This design was run with modified .lib files in place of the original ASAP7 PDK's. Gate delays, capacitances and power were changed (see the excerpt below), so these are not the results of the original ASAP7. The PDK's .lef, .gds and wire RC files are unchanged.

==> src/rtl/audio_pkg.sv <==
// Shared audio-path constants and types used by the PSG/PCM/mixer/I2S stages.
package audio_pkg;

    localparam int unsigned AUDIO_DATA_WIDTH = 24;
    localparam int unsigned I2S_SLOT_BITS    = 32;
    localparam int unsigned I2S_CLKS_PER_BCK = 8;
    localparam int unsigned I2S_FRAME_CLKS   = 2 * I2S_SLOT_BITS * I2S_CLKS_PER_BCK;

    typedef enum logic {
        SLOT_LEFT  = 1'b0,
        SLOT_RIGHT = 1'b1
    } i2s_slot_e;

endpackage

==> src/rtl/i2s_timing.sv <==
// I2S frame timebase: free-running frame counter, registered bit clock and
// look-ahead strobes for the serializer datapath.
module i2s_timing
    import audio_pkg::*;
#(
    parameter int unsigned CLKS_PER_BCK = I2S_CLKS_PER_BCK,
    parameter int unsigned SLOT_BITS    = I2S_SLOT_BITS
) (
    input  logic                         clk,
    input  logic                         rst,
    output logic                         bck,
    output logic                         bck_fall,
    output logic                         latch,
    output logic [$clog2(SLOT_BITS):0]   bit_nxt
);

    localparam int unsigned PHASE_W = $clog2(CLKS_PER_BCK);
    localparam int unsigned BIT_W   = $clog2(SLOT_BITS) + 1;
    localparam int unsigned CNT_W   = PHASE_W + BIT_W;

    logic [CNT_W-1:0] cnt;
    logic [CNT_W-1:0] cnt_nxt;

    // Decode is taken from the next count so the registered outputs line up
    // with the count value they describe.
    always_comb begin
        cnt_nxt  = cnt + CNT_W'(1);
        bck_fall = (cnt_nxt[PHASE_W-1:0] == '0);
        latch    = (cnt == '1);
        bit_nxt  = cnt_nxt[CNT_W-1:PHASE_W];
    end

    always_ff @(posedge clk or negedge rst) begin
        if (!rst) begin
            cnt <= '0;
            bck <= 1'b0;
        end else begin
            cnt <= cnt_nxt;
            bck <= cnt_nxt[PHASE_W-1];
        end
    end

endmodule

==> src/rtl/i2s_serializer.sv <==
// Final audio output stage: latches one left/right sample pair per frame and
// serialises it onto a standard (one-bit-delayed) I2S bus.
module i2s_serializer
    import audio_pkg::*;
#(
    parameter int unsigned CLKS_PER_BCK = I2S_CLKS_PER_BCK,
    parameter int unsigned DATA_WIDTH   = AUDIO_DATA_WIDTH,
    parameter int unsigned SLOT_BITS    = I2S_SLOT_BITS
) (
    input  logic                  clk,
    input  logic                  rst,
    input  logic [DATA_WIDTH-1:0] left_data,
    input  logic [DATA_WIDTH-1:0] right_data,
    output logic                  next_sample,
    output logic                  i2s_lrck,
    output logic                  i2s_bck,
    output logic                  i2s_data
);

    localparam int unsigned SLOT_W = $clog2(SLOT_BITS);

    logic              bck_fall;
    logic              latch;
    logic [SLOT_W:0]   bit_nxt;
    i2s_slot_e         slot_nxt;
    logic [SLOT_W-1:0] slot_bit_nxt;
    logic              data_bit_nxt;

    logic [DATA_WIDTH-1:0] left_sr;
    logic [DATA_WIDTH-1:0] right_sr;

    i2s_timing #(
        .CLKS_PER_BCK (CLKS_PER_BCK),
        .SLOT_BITS    (SLOT_BITS)
    ) u_timing (
        .clk      (clk),
        .rst      (rst),
        .bck      (i2s_bck),
        .bck_fall (bck_fall),
        .latch    (latch),
        .bit_nxt  (bit_nxt)
    );

    // Slot bit 0 is the mandatory one-bck delay; bits past the word are padding.
    always_comb begin
        slot_nxt     = i2s_slot_e'(bit_nxt[SLOT_W]);
        slot_bit_nxt = bit_nxt[SLOT_W-1:0];
        data_bit_nxt = (slot_bit_nxt != '0) && (slot_bit_nxt <= SLOT_W'(DATA_WIDTH));
    end

    always_ff @(posedge clk or negedge rst) begin
        if (!rst) begin
            next_sample <= 1'b0;
            i2s_lrck    <= 1'b0;
            i2s_data    <= 1'b0;
            left_sr     <= '0;
            right_sr    <= '0;
        end else begin
            next_sample <= latch;
            if (bck_fall) begin
                i2s_lrck <= (slot_nxt == SLOT_RIGHT);
                if (!data_bit_nxt) begin
                    i2s_data <= 1'b0;
                end else if (slot_nxt == SLOT_LEFT) begin
                    i2s_data <= left_sr[DATA_WIDTH-1];
                    left_sr  <= {left_sr[DATA_WIDTH-2:0], 1'b0};
                end else begin
                    i2s_data <= right_sr[DATA_WIDTH-1];
                    right_sr <= {right_sr[DATA_WIDTH-2:0], 1'b0};
                end
            end
            // Latch coincides with the slot-0 bck fall, where no shift occurs.
            if (latch) begin
                left_sr  <= left_data;
                right_sr <= right_data;
            end
        end
    end

endmodule
==> config.mk <==
export PLATFORM = asap7
export DESIGN_NAME = i2s_serializer
export DESIGN_NICKNAME = d
export VERILOG_FILES = /design/src/rtl/audio_pkg.sv /design/src/rtl/i2s_timing.sv /design/src/rtl/i2s_serializer.sv
export SDC_FILE = /design/constraint.sdc
export NUM_CORES = 1
export LEC_CHECK = 0
export BC_NLDM_LIB_FILES = /design/modified/asap7sc7p5t_AO_RVT_FF_nldm_211120.lib /design/modified/asap7sc7p5t_INVBUF_RVT_FF_nldm_220122.lib /design/modified/asap7sc7p5t_OA_RVT_FF_nldm_211120.lib /design/modified/asap7sc7p5t_SIMPLE_RVT_FF_nldm_211120.lib /design/modified/asap7sc7p5t_SEQ_RVT_FF_nldm_220123.lib
export BUFFER_PORTS_ARGS = -buffer_cell BUFx2_ASAP7_75t_R
export CORE_ASPECT_RATIO = 0.8
export CORE_MARGIN = 1.2
export CORE_UTILIZATION = 55
export CORNER = BC
export DETAILED_ROUTE_END_ITERATION = 6
export PLACE_DENSITY = 0.78
export SYNTH_ARGS = -nofsm -noshare
export SYNTH_HDL_FRONTEND = slang
export SYNTH_HIERARCHICAL = 1
export SYNTH_MINIMUM_KEEP_SIZE = 0
export SYNTH_SLANG_ARGS = --single-unit
==> constraint.sdc <==
# times in ps, capacitances in fF
create_clock -name clk -period 380 [get_ports clk]
set_input_delay 38 -clock clk [delete_from_list [all_inputs] [get_ports clk]]
set_output_delay 38 -clock clk [all_outputs]
set_load 2 [all_outputs]
==> asap7_excerpts/config.mk <==
# From asap7/config.mk (excerpt)
# A value set with ?= is a default, which the design's own settings replace.
export DONT_USE_CELLS          = *x1p*_ASAP7* *xp*_ASAP7*
export DONT_USE_CELLS          += SDF* ICG*
export IO_PLACER_H             ?= M4
export IO_PLACER_V             ?= M5
export MIN_ROUTING_LAYER       ?= M2
export MIN_CLK_ROUTING_LAYER   ?= M4
export MAX_ROUTING_LAYER       ?= M7
==> asap7_excerpts/tech.lef <==
# From asap7/lef/asap7_tech_1x_201209.lef (excerpt)
LAYER M2
  TYPE ROUTING ;
  DIRECTION HORIZONTAL ;
  WIDTH 0.018 ;
  PITCH 0.045 0.036 ;
END M2
LAYER M3
  TYPE ROUTING ;
  DIRECTION VERTICAL ;
  PITCH 0.036 ;
  WIDTH 0.018 ;
END M3
LAYER M4
  TYPE ROUTING ;
  DIRECTION HORIZONTAL ;
  PITCH 0.048 ;
  WIDTH 0.024 ;
END M4
LAYER M5
  TYPE ROUTING ;
  DIRECTION VERTICAL ;
  PITCH 0.048 ;
  WIDTH 0.024 ;
END M5
LAYER M6
  TYPE ROUTING ;
  DIRECTION HORIZONTAL ;
  PITCH 0.064 ;
  WIDTH 0.032 ;
END M6
LAYER M7
  TYPE ROUTING ;
  DIRECTION VERTICAL ;
  PITCH 0.064 ;
  WIDTH 0.032 ;
  TYPE ROUTING ;
  DIRECTION VERTICAL ;
END M7
# From asap7/lef/asap7sc7p5t_28_R_1x_220121a.lef (excerpt)
SITE asap7sc7p5t
  CLASS CORE ;
  SIZE 0.054 BY 0.270 ;
END asap7sc7p5t
==> asap7_excerpts/setRC.tcl <==
# From asap7/setRC.tcl (excerpt)
# Resistance in kohm and capacitance in fF, per um of wire. Final timing uses extracted values instead.
set_layer_rc -layer M2 -resistance 4.62311E-02 -capacitance 1.84542E-01
set_layer_rc -layer M3 -resistance 3.63251E-02 -capacitance 1.53955E-01
set_layer_rc -layer M4 -resistance 2.03083E-02 -capacitance 1.89434E-01
set_layer_rc -layer M5 -resistance 1.93005E-02 -capacitance 1.71593E-01
set_layer_rc -layer M6 -resistance 1.18619E-02 -capacitance 1.76146E-01
set_layer_rc -layer M7 -resistance 1.25311E-02 -capacitance 1.47030E-01
set_wire_rc -signal -resistance 3.23151E-02 -capacitance 1.73323E-01
set_wire_rc -clock -resistance 5.13971E-02 -capacitance 1.44549E-01
==> asap7_excerpts/modified/cells.lib <==
/* modified .lib (not the original values) */
/* An excerpt, not the whole library; the values are the modified ones that the flow read. It holds,
   for a selection of cell families, the type with the most total area after synthesis of the first
   run. Some cells of the worst setup path after layout of the first run are included. Delay tables
   are given for some arcs of that path, cut to the rows and columns near its slews and loads. Of an
   arc's conditions, only those that set its delay on the path are kept. The other tables are
   samples, cut to their first index points. Units and nominal conditions, the same in each file,
   are given once. Everything else is left out. */
/* /design/modified/asap7sc7p5t_AO_RVT_FF_nldm_211120.lib (modified) */
library (asap7sc7p5t_AO_RVT_FF_nldm_211120) {
  delay_model : table_lookup;
  capacitive_load_unit (1,ff);
  leakage_power_unit : "1pW";
  time_unit : "1ps";
  voltage_unit : "1V";
  nom_voltage : 0.77;
  lu_table_template (delay_template_7x7_x1) {
    variable_1 : input_net_transition;
    variable_2 : total_output_net_capacitance;
  }
  power_lut_template (power_template_7x7_x1) {
    variable_1 : input_transition_time;
    variable_2 : total_output_net_capacitance;
  }
  cell (AOI221x1_ASAP7_75t_R) {
    area : 0.20412;
    leakage_power () {
      value : 100.371;
    }
    pin (Y) {
      direction : output;
      function : "(!A1 * !B1 * !C) + (!A1 * !B2 * !C) + (!A2 * !B1 * !C) + (!A2 * !B2 * !C)";
      timing () {
        related_pin : "B1";
        timing_sense : negative_unate;
        timing_type : combinational;
        when : "(A1 * !A2 * B2 * !C)";
        cell_fall (delay_template_7x7_x1) {
          index_1 ("80, 160, 320");
          index_2 ("0.72, 1.44");
          values ( \
            "15.9172, 19.4307", \
            "20.8793, 25.2215", \
            "28.1228, 33.8267" \
          );
        }
      }
      internal_power () {
        related_pin : "C";
        when : "(!A1 * !A2 * !B1 * !B2)";
        rise_power (power_template_7x7_x1) {
          index_1 ("5, 10");
          index_2 ("0.72, 1.44");
          values ( \
            "0.193094, 0.195447", \
            "0.188376, 0.190809" \
          );
        }
      }
    }
    pin (A1) {
      direction : input;
      capacitance : 0.761017;
      rise_capacitance : 0.74771;
      fall_capacitance : 0.761017;
    }
    pin (A2) {
      direction : input;
      capacitance : 0.725173;
      rise_capacitance : 0.717389;
      fall_capacitance : 0.725173;
    }
    pin (B1) {
      direction : input;
      capacitance : 0.762885;
      rise_capacitance : 0.750726;
      fall_capacitance : 0.762885;
    }
    pin (B2) {
      direction : input;
      capacitance : 0.731014;
      rise_capacitance : 0.723799;
      fall_capacitance : 0.731014;
    }
    pin (C) {
      direction : input;
      capacitance : 0.743606;
      rise_capacitance : 0.743606;
      fall_capacitance : 0.742689;
    }
  }
}
/* /design/modified/asap7sc7p5t_INVBUF_RVT_FF_nldm_220122.lib (modified) */
library (asap7sc7p5t_INVBUF_RVT_FF_nldm_211120) {
  lu_table_template (delay_template_7x7_x1) {
    variable_1 : input_net_transition;
    variable_2 : total_output_net_capacitance;
  }
  cell (BUFx2_ASAP7_75t_R) {
    area : 0.0729;
    leakage_power () {
      value : 112.202;
    }
    pin (Y) {
      direction : output;
      function : "A";
      timing () {
        related_pin : "A";
        timing_sense : positive_unate;
        timing_type : combinational;
        cell_rise (delay_template_7x7_x1) {
          index_1 ("5, 10");
          index_2 ("1.44, 2.88, 5.76");
          values ( \
            "8.85477, 10.4506, 13.2804", \
            "9.91875, 11.5105, 14.342" \
          );
        }
      }
    }
    pin (A) {
      direction : input;
      capacitance : 0.588583;
      rise_capacitance : 0.588583;
      fall_capacitance : 0.58824;
    }
  }
  cell (INVx1_ASAP7_75t_R) {
    area : 0.04374;
    leakage_power () {
      value : 76.9742;
    }
    pin (Y) {
      direction : output;
      function : "!A";
      timing () {
        related_pin : "A";
        timing_sense : negative_unate;
        timing_type : combinational;
        cell_rise (delay_template_7x7_x1) {
          index_1 ("5, 10");
          index_2 ("0.72, 1.44, 2.88");
          values ( \
            "5.35398, 7.38976, 11.3761", \
            "6.87759, 9.12331, 13.0917" \
          );
        }
      }
    }
    pin (A) {
      direction : input;
      capacitance : 0.560647;
      rise_capacitance : 0.560616;
      fall_capacitance : 0.560647;
    }
  }
}
/* /design/modified/asap7sc7p5t_OA_RVT_FF_nldm_211120.lib (modified) */
library (asap7sc7p5t_OA_RVT_FF_nldm_211120) {
  lu_table_template (delay_template_7x7_x1) {
    variable_1 : input_net_transition;
    variable_2 : total_output_net_capacitance;
  }
  power_lut_template (power_template_7x7_x1) {
    variable_1 : input_transition_time;
    variable_2 : total_output_net_capacitance;
  }
  cell (OA221x2_ASAP7_75t_R) {
    area : 0.23328;
    leakage_power () {
      value : 333.098;
    }
    pin (Y) {
      direction : output;
      function : "(A1 * B1 * C) + (A1 * B2 * C) + (A2 * B1 * C) + (A2 * B2 * C)";
      timing () {
        related_pin : "A1";
        timing_sense : positive_unate;
        timing_type : combinational;
        cell_rise (delay_template_7x7_x1) {
          index_1 ("5, 10, 20");
          index_2 ("1.44, 2.88");
          values ( \
            "14.304, 16.5663", \
            "15.0292, 17.2899", \
            "16.216, 18.4783" \
          );
        }
      }
      internal_power () {
        related_pin : "C";
        when : "(!A1 * A2 * !B1 * B2)";
        rise_power (power_template_7x7_x1) {
          index_1 ("5, 10");
          index_2 ("1.44, 2.88");
          values ( \
            "0.203869, 0.213117", \
            "0.198319, 0.206712" \
          );
        }
      }
    }
    pin (A1) {
      direction : input;
      capacitance : 1.03874;
      rise_capacitance : 1.03874;
      fall_capacitance : 1.03015;
    }
    pin (A2) {
      direction : input;
      capacitance : 1.10701;
      rise_capacitance : 1.10701;
      fall_capacitance : 1.08945;
    }
    pin (B1) {
      direction : input;
      capacitance : 1.01814;
      rise_capacitance : 1.01814;
      fall_capacitance : 1.01061;
    }
    pin (B2) {
      direction : input;
      capacitance : 1.0897;
      rise_capacitance : 1.0897;
      fall_capacitance : 1.07369;
    }
    pin (C) {
      direction : input;
      capacitance : 1.06445;
      rise_capacitance : 1.0627;
      fall_capacitance : 1.06445;
    }
  }
}
/* /design/modified/asap7sc7p5t_SIMPLE_RVT_FF_nldm_211120.lib (modified) */
library (asap7sc7p5t_SIMPLE_RVT_FF_nldm_250407) {
  lu_table_template (delay_template_7x7) {
    variable_1 : input_net_transition;
    variable_2 : total_output_net_capacitance;
  }
  cell (AND2x2_ASAP7_75t_R) {
    area : 0.08748;
    cell_leakage_power : 164.501;
    leakage_power () {
      value : 164.501;
    }
    pin (Y) {
      direction : output;
      function : "(A * B)";
      timing () {
        related_pin : "A";
        timing_sense : positive_unate;
        timing_type : combinational;
        cell_fall (delay_template_7x7) {
          index_1 ("10, 20, 40");
          index_2 ("1.44, 2.88, 5.76");
          values ( \
            "13.5216, 15.3718, 18.5204", \
            "16.2489, 18.0999, 21.2519", \
            "20.5669, 22.4997, 25.7203" \
          );
        }
      }
    }
    pin (A) {
      direction : input;
      capacitance : 0.599459;
      rise_capacitance : 0.599459;
      fall_capacitance : 0.58749;
    }
    pin (B) {
      direction : input;
      capacitance : 0.611632;
      rise_capacitance : 0.610707;
      fall_capacitance : 0.611632;
    }
  }
  cell (NAND2x1_ASAP7_75t_R) {
    area : 0.08748;
    cell_leakage_power : 188.399;
    leakage_power () {
      value : 188.399;
    }
    pin (Y) {
      direction : output;
      function : "(!A) + (!B)";
    }
    pin (A) {
      direction : input;
      capacitance : 1.12214;
      rise_capacitance : 1.12214;
      fall_capacitance : 1.08712;
    }
    pin (B) {
      direction : input;
      capacitance : 1.12377;
      rise_capacitance : 1.1221;
      fall_capacitance : 1.12377;
    }
  }
  cell (NAND2x2_ASAP7_75t_R) {
    area : 0.1458;
    pin (Y) {
      direction : output;
      function : "(!A) + (!B)";
      timing () {
        related_pin : "A";
        timing_sense : negative_unate;
        timing_type : combinational;
        cell_rise (delay_template_7x7) {
          index_1 ("80, 160");
          index_2 ("5.76, 11.52, 23.04, 46.08");
          values ( \
            "35.2787, 47.183, 66.0539, 98.2282", \
            "48.7142, 64.2868, 89.2377, 127.559" \
          );
        }
      }
    }
    pin (A) {
      direction : input;
      capacitance : 2.18305;
      rise_capacitance : 2.18305;
      fall_capacitance : 2.11764;
    }
    pin (B) {
      direction : input;
      capacitance : 2.31063;
      rise_capacitance : 2.30667;
      fall_capacitance : 2.31063;
    }
  }
  cell (NOR2x1_ASAP7_75t_R) {
    area : 0.08748;
    cell_leakage_power : 57.3411;
    leakage_power () {
      value : 57.3411;
    }
    pin (Y) {
      direction : output;
      function : "(!A * !B)";
      timing () {
        related_pin : "A";
        timing_sense : negative_unate;
        timing_type : combinational;
        cell_rise (delay_template_7x7) {
          index_1 ("5, 10");
          index_2 ("0.72, 1.44");
          values ( \
            "5.90341, 7.54702", \
            "6.96379, 8.65986" \
          );
        }
      }
    }
    pin (A) {
      direction : input;
      capacitance : 1.07855;
      rise_capacitance : 1.04222;
      fall_capacitance : 1.07855;
    }
    pin (B) {
      direction : input;
      capacitance : 1.09315;
      rise_capacitance : 1.09315;
      fall_capacitance : 1.09121;
    }
  }
  cell (OR3x1_ASAP7_75t_R) {
    area : 0.08748;
    cell_leakage_power : 128.868;
    leakage_power () {
      value : 128.868;
    }
    pin (Y) {
      direction : output;
      function : "(A) + (B) + (C)";
    }
    pin (A) {
      direction : input;
      capacitance : 0.614473;
      rise_capacitance : 0.614473;
      fall_capacitance : 0.613319;
    }
    pin (B) {
      direction : input;
      capacitance : 0.576396;
      rise_capacitance : 0.565372;
      fall_capacitance : 0.576396;
    }
    pin (C) {
      direction : input;
      capacitance : 0.607492;
      rise_capacitance : 0.595173;
      fall_capacitance : 0.607492;
    }
  }
  cell (OR3x4_ASAP7_75t_R) {
    area : 0.13122;
    pin (Y) {
      direction : output;
      function : "(A) + (B) + (C)";
      timing () {
        related_pin : "C";
        timing_sense : positive_unate;
        timing_type : combinational;
        cell_fall (delay_template_7x7) {
          index_1 ("10, 20");
          index_2 ("2.88, 5.76");
          values ( \
            "22.8191, 25.0199", \
            "23.9125, 26.1133" \
          );
        }
      }
    }
    pin (A) {
      direction : input;
      capacitance : 0.61518;
      rise_capacitance : 0.61518;
      fall_capacitance : 0.614323;
    }
    pin (B) {
      direction : input;
      capacitance : 0.576511;
      rise_capacitance : 0.565252;
      fall_capacitance : 0.576511;
    }
    pin (C) {
      direction : input;
      capacitance : 0.603738;
      rise_capacitance : 0.591885;
      fall_capacitance : 0.603738;
    }
  }
  cell (TIEHIx1_ASAP7_75t_R) {
    area : 0.04374;
    cell_leakage_power : 1.6951;
    leakage_power () {
      value : 1.6951;
    }
    pin (H) {
      direction : output;
      function : "1";
    }
  }
  cell (XOR2x2_ASAP7_75t_R) {
    area : 0.16038;
    cell_leakage_power : 255.506;
    leakage_power () {
      value : 255.506;
    }
    pin (Y) {
      direction : output;
      function : "(A * !B) + (!A * B)";
      timing () {
        related_pin : "B";
        timing_sense : positive_unate;
        timing_type : combinational;
        when : "!A";
        cell_fall (delay_template_7x7) {
          index_1 ("5, 10");
          index_2 ("1.44, 2.88, 5.76, 11.52");
          values ( \
            "12.7625, 14.5149, 17.3938, 22.3965", \
            "13.5754, 15.3268, 18.2082, 23.2151" \
          );
        }
      }
    }
    pin (A) {
      direction : input;
      capacitance : 0.796661;
      rise_capacitance : 0.734975;
      fall_capacitance : 0.796661;
    }
    pin (B) {
      direction : input;
      capacitance : 0.865392;
      rise_capacitance : 0.865392;
      fall_capacitance : 0.86016;
    }
  }
}
/* /design/modified/asap7sc7p5t_SEQ_RVT_FF_nldm_220123.lib (modified) */
library (asap7sc7p5t_SEQ_RVT_FF_nldm_220123) {
  lu_table_template (delay_template_7x7) {
    variable_1 : input_net_transition;
    variable_2 : total_output_net_capacitance;
  }
  power_lut_template (passive_power_template_7x1) {
    variable_1 : input_transition_time;
  }
  cell (DFFASRHQNx1_ASAP7_75t_R) {
    area : 0.37908;
    leakage_power () {
      value : 240.245;
    }
    pin (QN) {
      direction : output;
      function : "IQN";
      timing () {
        related_pin : "CLK";
        timing_sense : non_unate;
        timing_type : rising_edge;
        cell_fall (delay_template_7x7) {
          index_1 ("10, 20, 40");
          index_2 ("2.88, 5.76");
          values ( \
            "54.0898, 64.8759", \
            "57.231, 68.0176", \
            "61.8651, 72.6604" \
          );
        }
      }
    }
    pin (CLK) {
      direction : input;
      capacitance : 0.508184;
      rise_capacitance : 0.508184;
      fall_capacitance : 0.507988;
      internal_power () {
        when : "(!D * !RESETN * !SETN * !QN)";
        rise_power (passive_power_template_7x1) {
          index_1 ("5, 10, 20");
          values ( \
            "0.364605, 0.359329, 0.354219" \
          );
        }
      }
    }
    pin (D) {
      direction : input;
      capacitance : 0.629663;
      rise_capacitance : 0.629663;
      fall_capacitance : 0.626716;
    }
    pin (RESETN) {
      direction : input;
      capacitance : 0.810938;
      rise_capacitance : 0.810938;
      fall_capacitance : 0.808306;
    }
    pin (SETN) {
      direction : input;
      capacitance : 1.1761;
      rise_capacitance : 1.17373;
      fall_capacitance : 1.1761;
    }
    ff (IQN,IQNN) {
      clear : "!SETN";
      clocked_on : "CLK";
      next_state : "!D";
      preset : "!RESETN";
    }
  }
}
# results with the modified .lib
# Use of the excerpt's cells after synthesis of the first run
[synth_cells_by_type] cell="DFFASRHQNx1" n=60 total_area_um2=22.745
[synth_cells_by_type] cell="OA221x2" n=23 total_area_um2=5.365
[synth_cells_by_type] cell="AOI221x1" n=23 total_area_um2=4.695
[synth_cells_by_type] cell="AND2x2" n=26 total_area_um2=2.274
[synth_cells_by_type] cell="NAND2x1" n=25 total_area_um2=2.187
[synth_cells_by_type] cell="OR3x1" n=22 total_area_um2=1.925
[synth_cells_by_type] cell="BUFx2" n=22 total_area_um2=1.604
[synth_cells_by_type] cell="INVx1" n=30 total_area_um2=1.312
[synth_cells_by_type] cell="XOR2x2" n=6 total_area_um2=0.962
[synth_cells_by_type] cell="NOR2x1" n=7 total_area_um2=0.612
[synth_cells_by_type] cell="OR3x4" n=2 total_area_um2=0.262
[synth_cells_by_type] cell="NAND2x2" n=1 total_area_um2=0.146
[synth_cells_by_type] cell="TIEHIx1" n=2 total_area_um2=0.087
[synth_cells_by_type] cell="other types (19)" n=53 total_area_um2=5.570
[synth_cells_by_type] cell="all cells" n=302 total_area_um2=49.747

# Worst setup path after layout of the first run, arc by arc
# Loads are pin plus wire capacitance. Wire resistance can move a delay away from a plain table lookup.
[layout_launch] kind="register -> register" launch_clock_arrival_ps=29.0
[layout_arcs] cell="DFFASRHQNx1" arc="CLK -> QN" edge_in_out="rise -> fall" input_wire_delay_ps=0.0 in_slew_ps=14.1 fanout=5 load_cap_fF=3.94 arc_delay_ps=59.1
[layout_arcs] cell="OR4x2" arc="D -> Y" edge_in_out="fall -> fall" input_wire_delay_ps=0.6 in_slew_ps=37.5 fanout=5 load_cap_fF=4.11 arc_delay_ps=26.9
[layout_arcs] cell="OR3x4" arc="C -> Y" edge_in_out="fall -> fall" input_wire_delay_ps=0.4 in_slew_ps=13.2 fanout=2 load_cap_fF=1.80 arc_delay_ps=22.3
[layout_arcs] cell="XOR2x2" arc="B -> Y" edge_in_out="fall -> fall" input_wire_delay_ps=0.2 in_slew_ps=8.2 fanout=5 load_cap_fF=4.37 arc_delay_ps=16.4
[layout_arcs] cell="AND2x2" arc="A -> Y" edge_in_out="fall -> fall" input_wire_delay_ps=0.2 in_slew_ps=11.4 fanout=2 load_cap_fF=1.95 arc_delay_ps=14.5
[layout_arcs] cell="OR4x1" arc="D -> Y" edge_in_out="fall -> fall" input_wire_delay_ps=0.1 in_slew_ps=7.1 fanout=25 load_cap_fF=22.15 arc_delay_ps=47.5
[layout_arcs] cell="NAND2x2" arc="A -> Y" edge_in_out="fall -> rise" input_wire_delay_ps=4.3 in_slew_ps=83.1 fanout=23 load_cap_fF=20.69 arc_delay_ps=60.7
[layout_arcs] cell="AOI221x1" arc="B1 -> Y" edge_in_out="rise -> fall" input_wire_delay_ps=6.1 in_slew_ps=91.5 fanout=1 load_cap_fF=0.85 arc_delay_ps=17.3
[layout_path_end] arrival_time_ps=305.6 t_required_ps=402.6 path_slack_ps=97.0

# results with the modified .lib
==> results.json, run 1 <==
{
  "drt-wirelength-per-cell_um": 1.83,
  "area_delta_synth_final_pct": 14.1,
  "worst-path-max-fanout": 25,
  "antenna_left": 0,
  "cts_tree": "built",
  "yosys.area_share.simple": 0.221,
  "grt_pass1_wl_mm": 1.38,
  "powerDensity_nw_per_um2": 5880,
  "via_count": 3192,
  "vdd.ir_drop.worst_uv": 2310,
  "clk_pin_slew_ps": 16,
  "finalSetupViolCount": 0,
  "ctsResizeCount": 0,
  "yosysSeqAreaShare": 0.457,
  "ios": 54,
  "dieArea_um2": 142,
  "grtUsagem2": 0.168,
  "avgViaCountPerCell": 6.97,
  "start_util": 0.580,
  "m3_usage": 0.136,
  "outcome": "finished, final reports clean",
  "synth.distinct_cells": 32,
  "grt.total_usage": 0.0738,
  "critPathKind": "reg -> reg",
  "nNetsFinal": 445,
  "synth_comb_area_leader": "simple AND/OR/NAND/NOR gates",
  "startpoint_type": "flop",
  "avgSynthCellArea_um2": 0.165,
  "synthTopCellsByArea": "DFFASRHQNx1 (46%), OA221x2 (11%), AOI221x1 (9.4%)",
  "rsz0062_at_grt": "false",
  "netlist.area_leader.share": 0.457,
  "drcViolationCount": 0,
  "gr-max-usage-layer": "M2",
  "ctsRootBufferMaster": "BUFx2",
  "relSlewSlack": 0.533,
  "syn_inst": 302,
  "reg2reg_setup_slack_ps": 97,
  "yosysWarnings": 33,
  "fin_skew_ps": 2.24,
  "cp.arrival_ps": 306,
  "coreArea_um2": 85.7,
  "netlist_top_cells_count": "DFFASRHQNx1 (60), INVx1 (30), AND2x2 (26)",
  "cts_made_buffers": 9,
  "synth_largest_area_cell": "DFFASRHQNx1",
  "worstSkewPairLatency_ps": 30,
  "synth_area_um2": 49.7,
  "drtPass1Iterations": 3,
  "grt_max_degree": 61,
  "fin_tns_setup_ps": 0,
  "period_needed_ps": 283,
  "min_path_type": "in -> reg",
  "hold_viol_final": 0,
  "drive_gt1_frac": 0.344,
  "globalplace.congestion": 0.536,
  "post-cts-setup-buffers": 0,
  "synth_compound_area_frac": 0.219,
  "max_freq_mhz": 3530,
  "grt_use_m4": 0.0304,
  "drv_slew": 0,
  "ys.flop_type": "DFFASRHQNx1",
  "cts_sinks": 60,
  "synthXorXnorAreaFrac": 0.0193,
  "critPathRequiredTime_ps": 403,
  "fin_ws_ps": 97.0,
  "fp-row-count": 30,
  "synth_adder_area_share": 0,
  "place_ws_ps": 102,
  "antenna_cells": 0,
  "synth.most_common_cell": "DFFASRHQNx1",
  "clock_path_buffers": 2,
  "cts-hold-fix-buffers": 0,
  "fin_crit_sh": 0.745,
  "async_flop_share": 1.00,
  "die_x_um": 13.0,
  "dp_hpwl_um": 562,
  "wirelength_um": 839,
  "ys_ff_latch": 60,
  "first_iter_violations": 45,
  "grt_pass1_vias": 3030,
  "leakagePower_nw": 48.6,
  "maxCapViolCount": 0,
  "ctsHtreeMaxLevel": 3,
  "setup.worst_path.end_class": "flop",
  "tightestPinTransition_ps": 149,
  "die_h_um": 10.9,
  "numPortBuffers": 53,
  "overflow": 0
}
-- routing by layer --
layer	wire, µm	part of all wire
M2	310	0.37
M3	403	0.48
M6	0	0
M4	78	0.093
M5	47	0.056
M7	0	0
-- area by class of cell --
cell class,count,area (µm²)
Tap cell,60,1.75
Tie cell,60,2.62
Inverter,31,1.37
Sequential cell,60,22.7
Timing Repair Buffer,55,4.10
Fill cell,444,29.0
Clock buffer,12,1.18
Multi-Input combinational cell,178,22.9
Clock inverter,2,0.146
-- where the power goes --
part           internal [mW]  switching, mW  total, mW
clock network         0.0584         0.0836      0.142
registers              0.169              0      0.169
logic                0.00784         0.0156     0.0234
total                  0.235         0.0991      0.334
-- through the flow --
| stage | instances | area [µm²] | util | total power [mW] | hold slack (ps) |
|---|---|---|---|---|---|
| floorplan | 360 | 52.3 | - | 0.180 | 19.1 |
| finish | 458 | 56.8 | 0.662 | 0.334 | 8.94 |
| global placement | 444 | 55.4 | 0.647 | 0.196 | 43.5 |
| detailed placement | 444 | 55.4 | 0.647 | 0.196 | 43.5 |
| CTS | 458 | 56.8 | 0.662 | 0.335 | 8.75 |
| global route | 458 | 56.8 | 0.662 | 0.344 | 7.39 |
-- critical path, stage by stage, from the launching register on --
cell and delay [ps]:
DFFASRHQNx1 59, OR4x2 27, OR3x4 22, XOR2x2 16, AND2x2 15, OR4x1 48
NAND2x2 61, AOI221x1 17
-- placed cells by master, fill, tap and decap left out, types with 3 or more instances in the layout --
| cell | Yosys | final |
|---|---|---|
| AOI221x1 | 23 | 23 |
| DFFASRHQNx1 | 60 | 60 |
| OA221x2 | 23 | 23 |
| OR3x1 | 22 | 22 |
| AND2x2 | 26 | 26 |
| TIEHIx1 | 2 | 60 |
| AND3x1 | 22 | 22 |
| XOR2x2 | 6 | 6 |
| AO21x1 | 3 | 3 |
| BUFx2 | 22 | 62 |
| INVx1 | 30 | 30 |
| BUFx8 | 0 | 3 |
| NAND2x1 | 25 | 25 |
| NOR2x1 | 7 | 7 |
| OR4x1 | 3 | 3 |
-- final timing paths --
check                                   to       startpoint  cells past startpoint
min reg2reg                u_timing/cnt[0]  u_timing/cnt[0]                      0
max in group asynchronous  u_timing/cnt[3]              rst                      1
max                            left_sr[11]  u_timing/cnt[0]                      7
min                             left_sr[0]     left_data[0]                      2
max reg2reg                    left_sr[11]  u_timing/cnt[0]                      7
min in group asynchronous      right_sr[4]              rst                      1
-- state kept, by name, summed over array words and instances (netlist names) --
signal	count
u_timing/cnt	9
i2s_data	1
left_sr	24
right_sr	24
next_sample	1
i2s_lrck	1
-- cells by family (layout without fill, tap and decap cells) --
group,Yosys count,in the layout
and+or+nand+nor,118,118
buffers and inverters,62,100
DFF,60,60
AOI/OAI and AO/OA,54,54
xor gates and xnor gates,6,6
other,2,60
Power figures use the tool's default switching activity.
==> inputs of run 2 (changes only) <==
==> constraint.sdc (replaced) <==
# times in ps, capacitances in fF
create_clock -name clk -period 300 [get_ports clk]
set_input_delay 30 -clock clk [delete_from_list [all_inputs] [get_ports clk]]
set_output_delay 30 -clock clk [all_outputs]
set_load 2 [all_outputs]
# results with the modified .lib
==> results.json, run 2 (synthesized netlist as in run 1, its figures left out) <==
{
  "outcome": "finished, final reports clean",
  "r2r_start": "u_timing/cnt[0]",
  "dr_wl_m3_um": 401,
  "antenna_cells": 0,
  "cts_made_buffers": 9,
  "clock_path_buffers": 2,
  "numPortBuffers": 53,
  "max_freq_mhz": 3860,
  "antenna_left": 0,
  "first_iter_violations": 86,
  "vdd.ir_drop.worst_uv": 2430,
  "period_needed_ps": 259,
  "wl_m2_um": 302,
  "critPathKind": "reg -> reg",
  "fin_tns_setup_ps": 0,
  "post-cts-setup-buffers": 0,
  "p_clk_frac": 0.425,
  "die_x_um": 13.0,
  "whs_endpoint": "left_sr[2]",
  "fin_ws_ps": 41.1,
  "maxCapViolCount": 0,
  "avgViaCountPerCell": 6.77,
  "drtPass1Iterations": 4,
  "cts-hold-fix-buffers": 1,
  "startpoint_type": "flop",
  "routed.top_layer": "M5",
  "hp-start": "left_data[2]",
  "globalplace.congestion": 0.530,
  "ctsResizeCount": 0,
  "critPathRequiredTime_ps": 325,
  "ios": 54,
  "fin_crit_sh": 0.863,
  "slowest_stage": "DFFASRHQNx1",
  "cts_tree": "built",
  "hold_viol_final": 0,
  "grt_pass1_vias": 3084,
  "start_util": 0.580,
  "grt_pass1_wl_mm": 1.37,
  "dieArea_um2": 142,
  "worst_path_largest_cell_delay_ps": 59,
  "ctsRootBufferMaster": "BUFx2",
  "grt_max_degree": 61,
  "tightestPinTransition_ps": 142,
  "worst-path-max-fanout": 24,
  "clk_pin_slew_ps": 16,
  "intPower_mw": 0.290,
  "reg2reg_setup_slack_ps": 41,
  "placed_cell_area_um2": 55.8,
  "fin_skew_ps": 3.02,
  "drt-wirelength-per-cell_um": 1.78,
  "fillers": 439,
  "switchingPower_mw": 0.134,
  "dp_hpwl_um": 545,
  "grt.total_usage": 0.0734,
  "largestRegisters": "left_sr: 24 flops, right_sr: 24 flops, u_timing/cnt: 9 flops",
  "coreArea_um2": 85.7,
  "via_count": 3139,
  "powerDensity_nw_per_um2": 7390,
  "min_path_cells": 3,
  "place_ws_ps": 48.3,
  "cp.arrival_ps": 284,
  "nNetsFinal": 450,
  "relSlewSlack": 0.558,
  "overflow": 0,
  "rsz0062_at_grt": "false",
  "worstPathCellList": "OR4x2 -> OR5x1 -> XOR2x2 -> AND2x2 -> AND3x4 -> NOR2x2 -> OA221x2",
  "die_h_um": 10.9,
  "worstReg2RegEnd": "right_sr[17]",
  "layout_commonest_cell": "BUFx2",
  "worstSkewPairLatency_ps": 30,
  "reg2reg_depth": 7,
  "setup.worst_path.end_class": "flop",
  "drcViolationCount": 0,
  "stdcell_area_um2": 57.3,
  "wirelength_um": 827,
  "pwr-share-comb": 0.071,
  "m4_length_um": 79,
  "drive_gt1_frac": 0.354,
  "finalSetupViolCount": 0,
  "drv_slew": 0,
  "swShare": 0.316,
  "cts_sinks": 60,
  "final_cell_mix": "BUFx2 (64), DFFASRHQNx1 (60), TIEHIx1 (60), INVx1 (30), AND2x2 (26)",
  "pwr-share-seq": 0.504,
  "ctsHtreeMaxLevel": 3,
  "area_delta_synth_final_pct": 15.1,
  "min_path_type": "in -> reg",
  "fp-row-count": 30,
  "leakagePower_nw": 49.8
}
[run 2: changes by cell type in the layout (fill, tap and decap cells not counted), sizes merged]
cell	delta
INV	+2
BUF	+4
[run 2: critical path, delay by kind of cell (launching register included)]
kind | cells | cell delay [ps]
simple gates | 5 | 133
compound gates | 1 | 34
flops | 1 | 59
xor+xnor | 1 | 21
[run 2: area by class of cell]
cell class	instances	area, µm²	share of cell area
inverter	31	1.37	0.0239
clock buffer	11	1.01	0.0176
sequential	60	22.7	0.397
timing repair buffer	60	4.56	0.0797
tie	60	2.62	0.0458
tap	60	1.75	0.0305
multi-input combinational	178	22.9	0.399
clock inverter	4	0.350	0.00611
[run 2: worst max-delay path by stage]
stage / slack (ps) / depth (start not counted) / from / endpoint
detailed placement: 48 / 7 / u_timing/cnt[0] / right_sr[17]
global placement: 51 / 7 / u_timing/cnt[0] / right_sr[17]
global route: 35 / 7 / u_timing/cnt[0] / right_sr[17]
CTS: 44 / 7 / u_timing/cnt[0] / right_sr[17]
finish: 41 / 7 / u_timing/cnt[0] / right_sr[17]
floorplan: 82 / 9 / u_timing/cnt[0] / right_sr[23]
[run 2: through the flow]
step,util,total power [mW],hold WS [ps],std cells
after floorplan,-,0.229,11.1,360
after global placement,0.651,0.249,34.9,447
after detailed placement,0.651,0.249,34.9,447
after CTS,0.667,0.424,0.844,463
after global routing,0.668,0.434,1.76,464
final,0.668,0.423,4.24,464
[run 2: power groups by stage]
stage                     clock [mW]  combinational [mW]  sequential, mW
final                          0.180              0.0300           0.213
after global routing           0.189              0.0323           0.213
after CTS                      0.181              0.0297           0.213
after detailed placement           0              0.0294           0.219
after global placement             0              0.0293           0.219
after floorplan                    0             0.00948           0.219
[run 2: layer usage]
| metal | track usage | vias to the layer above |
|---|---|---|
| M4 | 0.0339 | 44 |
| M7 | 0 | - |
| M3 | 0.138 | 166 |
| M5 | 0.0315 | 0 |
| M1 | - | 1195 |
| M2 | 0.160 | 1734 |
| M6 | 0 | 0 |
==> inputs of run 3 (changes only) <==
--- a/config.mk
+++ b/config.mk
@@ -12,9 +12,7 @@
 export CORE_UTILIZATION = 55
 export CORNER = BC
 export DETAILED_ROUTE_END_ITERATION = 6
-export PLACE_DENSITY = 0.78
+export PLACE_DENSITY = 0.79
 export SYNTH_ARGS = -nofsm -noshare
 export SYNTH_HDL_FRONTEND = slang
-export SYNTH_HIERARCHICAL = 1
-export SYNTH_MINIMUM_KEEP_SIZE = 0
 export SYNTH_SLANG_ARGS = --single-unit
# results with the modified .lib
==> results.json, run 3 <==
{
  "outcome": "finished, final reports clean",
  "period_needed_ps": 216,
  "fillers": 385,
  "overflow": 0,
  "vdd.ir_drop.worst_uv": 2490,
  "antenna_left": 0,
  "p_clk_frac": 0.373,
  "tightestPinTransition_ps": 158,
  "critPathRequiredTime_ps": 313,
  "ctsRootBufferMaster": "BUFx2",
  "start_util": 0.577,
  "die_x_um": 12.2,
  "async_flop_share": 1.00,
  "antenna_cells": 0,
  "pwr-share-comb": 0.065,
  "place_inst": 415,
  "drv_slew": 0,
  "ys.flop_type": "DFFASRHQNx1",
  "leakagePower_nw": 48.9,
  "critPathKind": "reg -> reg",
  "drive_gt1_frac": 0.350,
  "syn_inst": 261,
  "multi_input_area_um2": 16.0,
  "first_iter_violations": 92,
  "synth_largest_area_cell": "DFFASRHQNx1",
  "switchingPower_mw": 0.125,
  "synth_area_um2": 42.6,
  "netlist.area_leader.share": 0.533,
  "setup.worst_path.end_class": "flop",
  "pwr-share-seq": 0.561,
  "ctsHtreeMaxLevel": 3,
  "cts_sinks": 60,
  "fin_skew_ps": 2.67,
  "grt.total_usage": 0.0757,
  "clock_path_buffers": 2,
  "layout_commonest_cell": "BUFx2",
  "dp_hpwl_um": 523,
  "ios": 54,
  "min_path_type": "in -> reg",
  "numPortBuffers": 53,
  "dieArea_um2": 126,
  "worst-path-max-fanout": 24,
  "hold_viol_final": 0,
  "largestRegisters": "left_sr: 24 flops, right_sr: 24 flops, u_timing.cnt: 9 flops",
  "drtPass1Iterations": 3,
  "grt_max_degree": 61,
  "coreArea_um2": 73.9,
  "regArea_um2": 22.7,
  "swShare": 0.277,
  "fp-row-count": 28,
  "layoutNonFillerInstCount": 430,
  "final_util": 0.688,
  "grt_pass1_wl_mm": 1.25,
  "cp.arrival_ps": 229,
  "reg2reg_setup_slack_ps": 84,
  "avgViaCountPerCell": 6.85,
  "powerDensity_nw_per_um2": 8850,
  "ys_ff_latch": 60,
  "drt-wirelength-per-cell_um": 1.77,
  "synth.distinct_cells": 27,
  "drcViolationCount": 0,
  "globalplace.congestion": 0.553,
  "synth.most_common_cell": "DFFASRHQNx1",
  "rsz0062_at_grt": "false",
  "avgSynthCellArea_um2": 0.163,
  "max_freq_mhz": 4620,
  "worstSkewPairLatency_ps": 30,
  "netlist_top_cells_count": "DFFASRHQNx1 (60), INVx1 (52), OA21x2 (27)",
  "cts_made_buffers": 9,
  "area_delta_synth_final_pct": 19.1,
  "relSlewSlack": 0.506,
  "via_count": 2947,
  "post-cts-setup-buffers": 0,
  "fin_tns_setup_ps": 0,
  "cts_tree": "built",
  "maxCapViolCount": 0,
  "die_h_um": 10.3,
  "finalSetupViolCount": 0,
  "clk_pin_slew_ps": 16,
  "yosysWarnings": 1,
  "final_cell_mix": "BUFx2 (63), DFFASRHQNx1 (60), TIEHIx1 (60), INVx1 (53), OA21x2 (27)",
  "wirelength_um": 763,
  "startpoint_type": "flop",
  "nNetsFinal": 421,
  "yosysSeqAreaShare": 0.533,
  "fin_crit_sh": 0.721,
  "grt_pass1_vias": 2625,
  "synthTopCellsByArea": "DFFASRHQNx1 (53%), AO222x2 (9.4%), OAI22x1 (8.2%)",
  "intPower_mw": 0.325
}
==> run 3: worst max-delay path, stage by stage, from the launching register on <==
cell and delay, ps:
DFFASRHQNx1 66, OR3x1 31, AOI211x1 14, AO21x1 10
BUFx3 15, AOI21x1 7, BUFx3 27, OAI22x1 15
==> run 3: worst paths after layout <==
path | depth (start not counted) | from | endpoint
setup reg to reg | 7 | u_timing.cnt[0] | left_sr[9]
setup / recovery | 7 | u_timing.cnt[0] | left_sr[9]
max in group asynchronous | 1 | rst | u_timing.cnt[6]
min in group asynchronous | 1 | rst | right_sr[6]
hold / removal | 2 | right_data[15] | right_sr[15]
hold reg to reg | 1 | left_sr[18] | left_sr[18]
==> run 3: logic make-up (layout without fill, tap and decap cells) <==
family                 count (synthesis)  count (layout)  synth area share
XOR/XNOR                               5               5            0.0188
buffers and inverters                 71             125            0.0909
AO/OA/AOI/OAI                         83              83             0.266
flip-flops                            60              60             0.533
AND/OR/NAND/NOR                       41              41            0.0903
other                                  1              60           0.00103
==> run 3: stage by stage <==
step	hold slack, ps	power [mW]	area (µm²)	setup WS (ps)
floorplan	11.1	0.268	45.2	122
global placement	35.7	0.288	49.5	93.7
detailed placement	35.8	0.288	49.5	91.1
CTS	1.90	0.449	50.7	88.2
global route	3.12	0.461	50.8	75.3
finish	5.26	0.449	50.8	83.7
==> run 3: what timing repair did <==
action / CTS / global route
hold buffers: 0 / 1
gates resized for setup: 0 / 0
endpoints found under the hold margin: 0 / 1
==> run 3: routing by layer <==
metal  part of all wire  vias to the layer above  wire length (µm)  GRT usage
M7                    0                        -                 0          0
M6                    0                        0                 0          0
M5                0.055                        0                42     0.0306
M4                 0.11                       47                81     0.0322
M3                 0.46                      210               351      0.130
M2                 0.38                     1626               289      0.182
M1                    -                     1064                 -          -
==> run 3: power by group through the flow <==
stage	sequential, mW	clock, mW	combinational (mW)
floorplan	0.258	0	0.00904
global placement	0.259	0	0.0289
detailed placement	0.259	0	0.0287
CTS	0.252	0.168	0.0289
global route	0.252	0.177	0.0314
finish	0.252	0.168	0.0293
==> run 3: cell type report <==
| type | instances | share of cell area |
|---|---|---|
| clock buffers | 11 | 0.0198 |
| clock inverters | 3 | 0.00402 |
| inverters | 53 | 0.0459 |
| multi-input cells | 129 | 0.314 |
| flip-flops and latches | 60 | 0.448 |
| well taps | 56 | 0.0321 |
| tie cells | 60 | 0.0516 |
| repair buffers | 58 | 0.0844 |
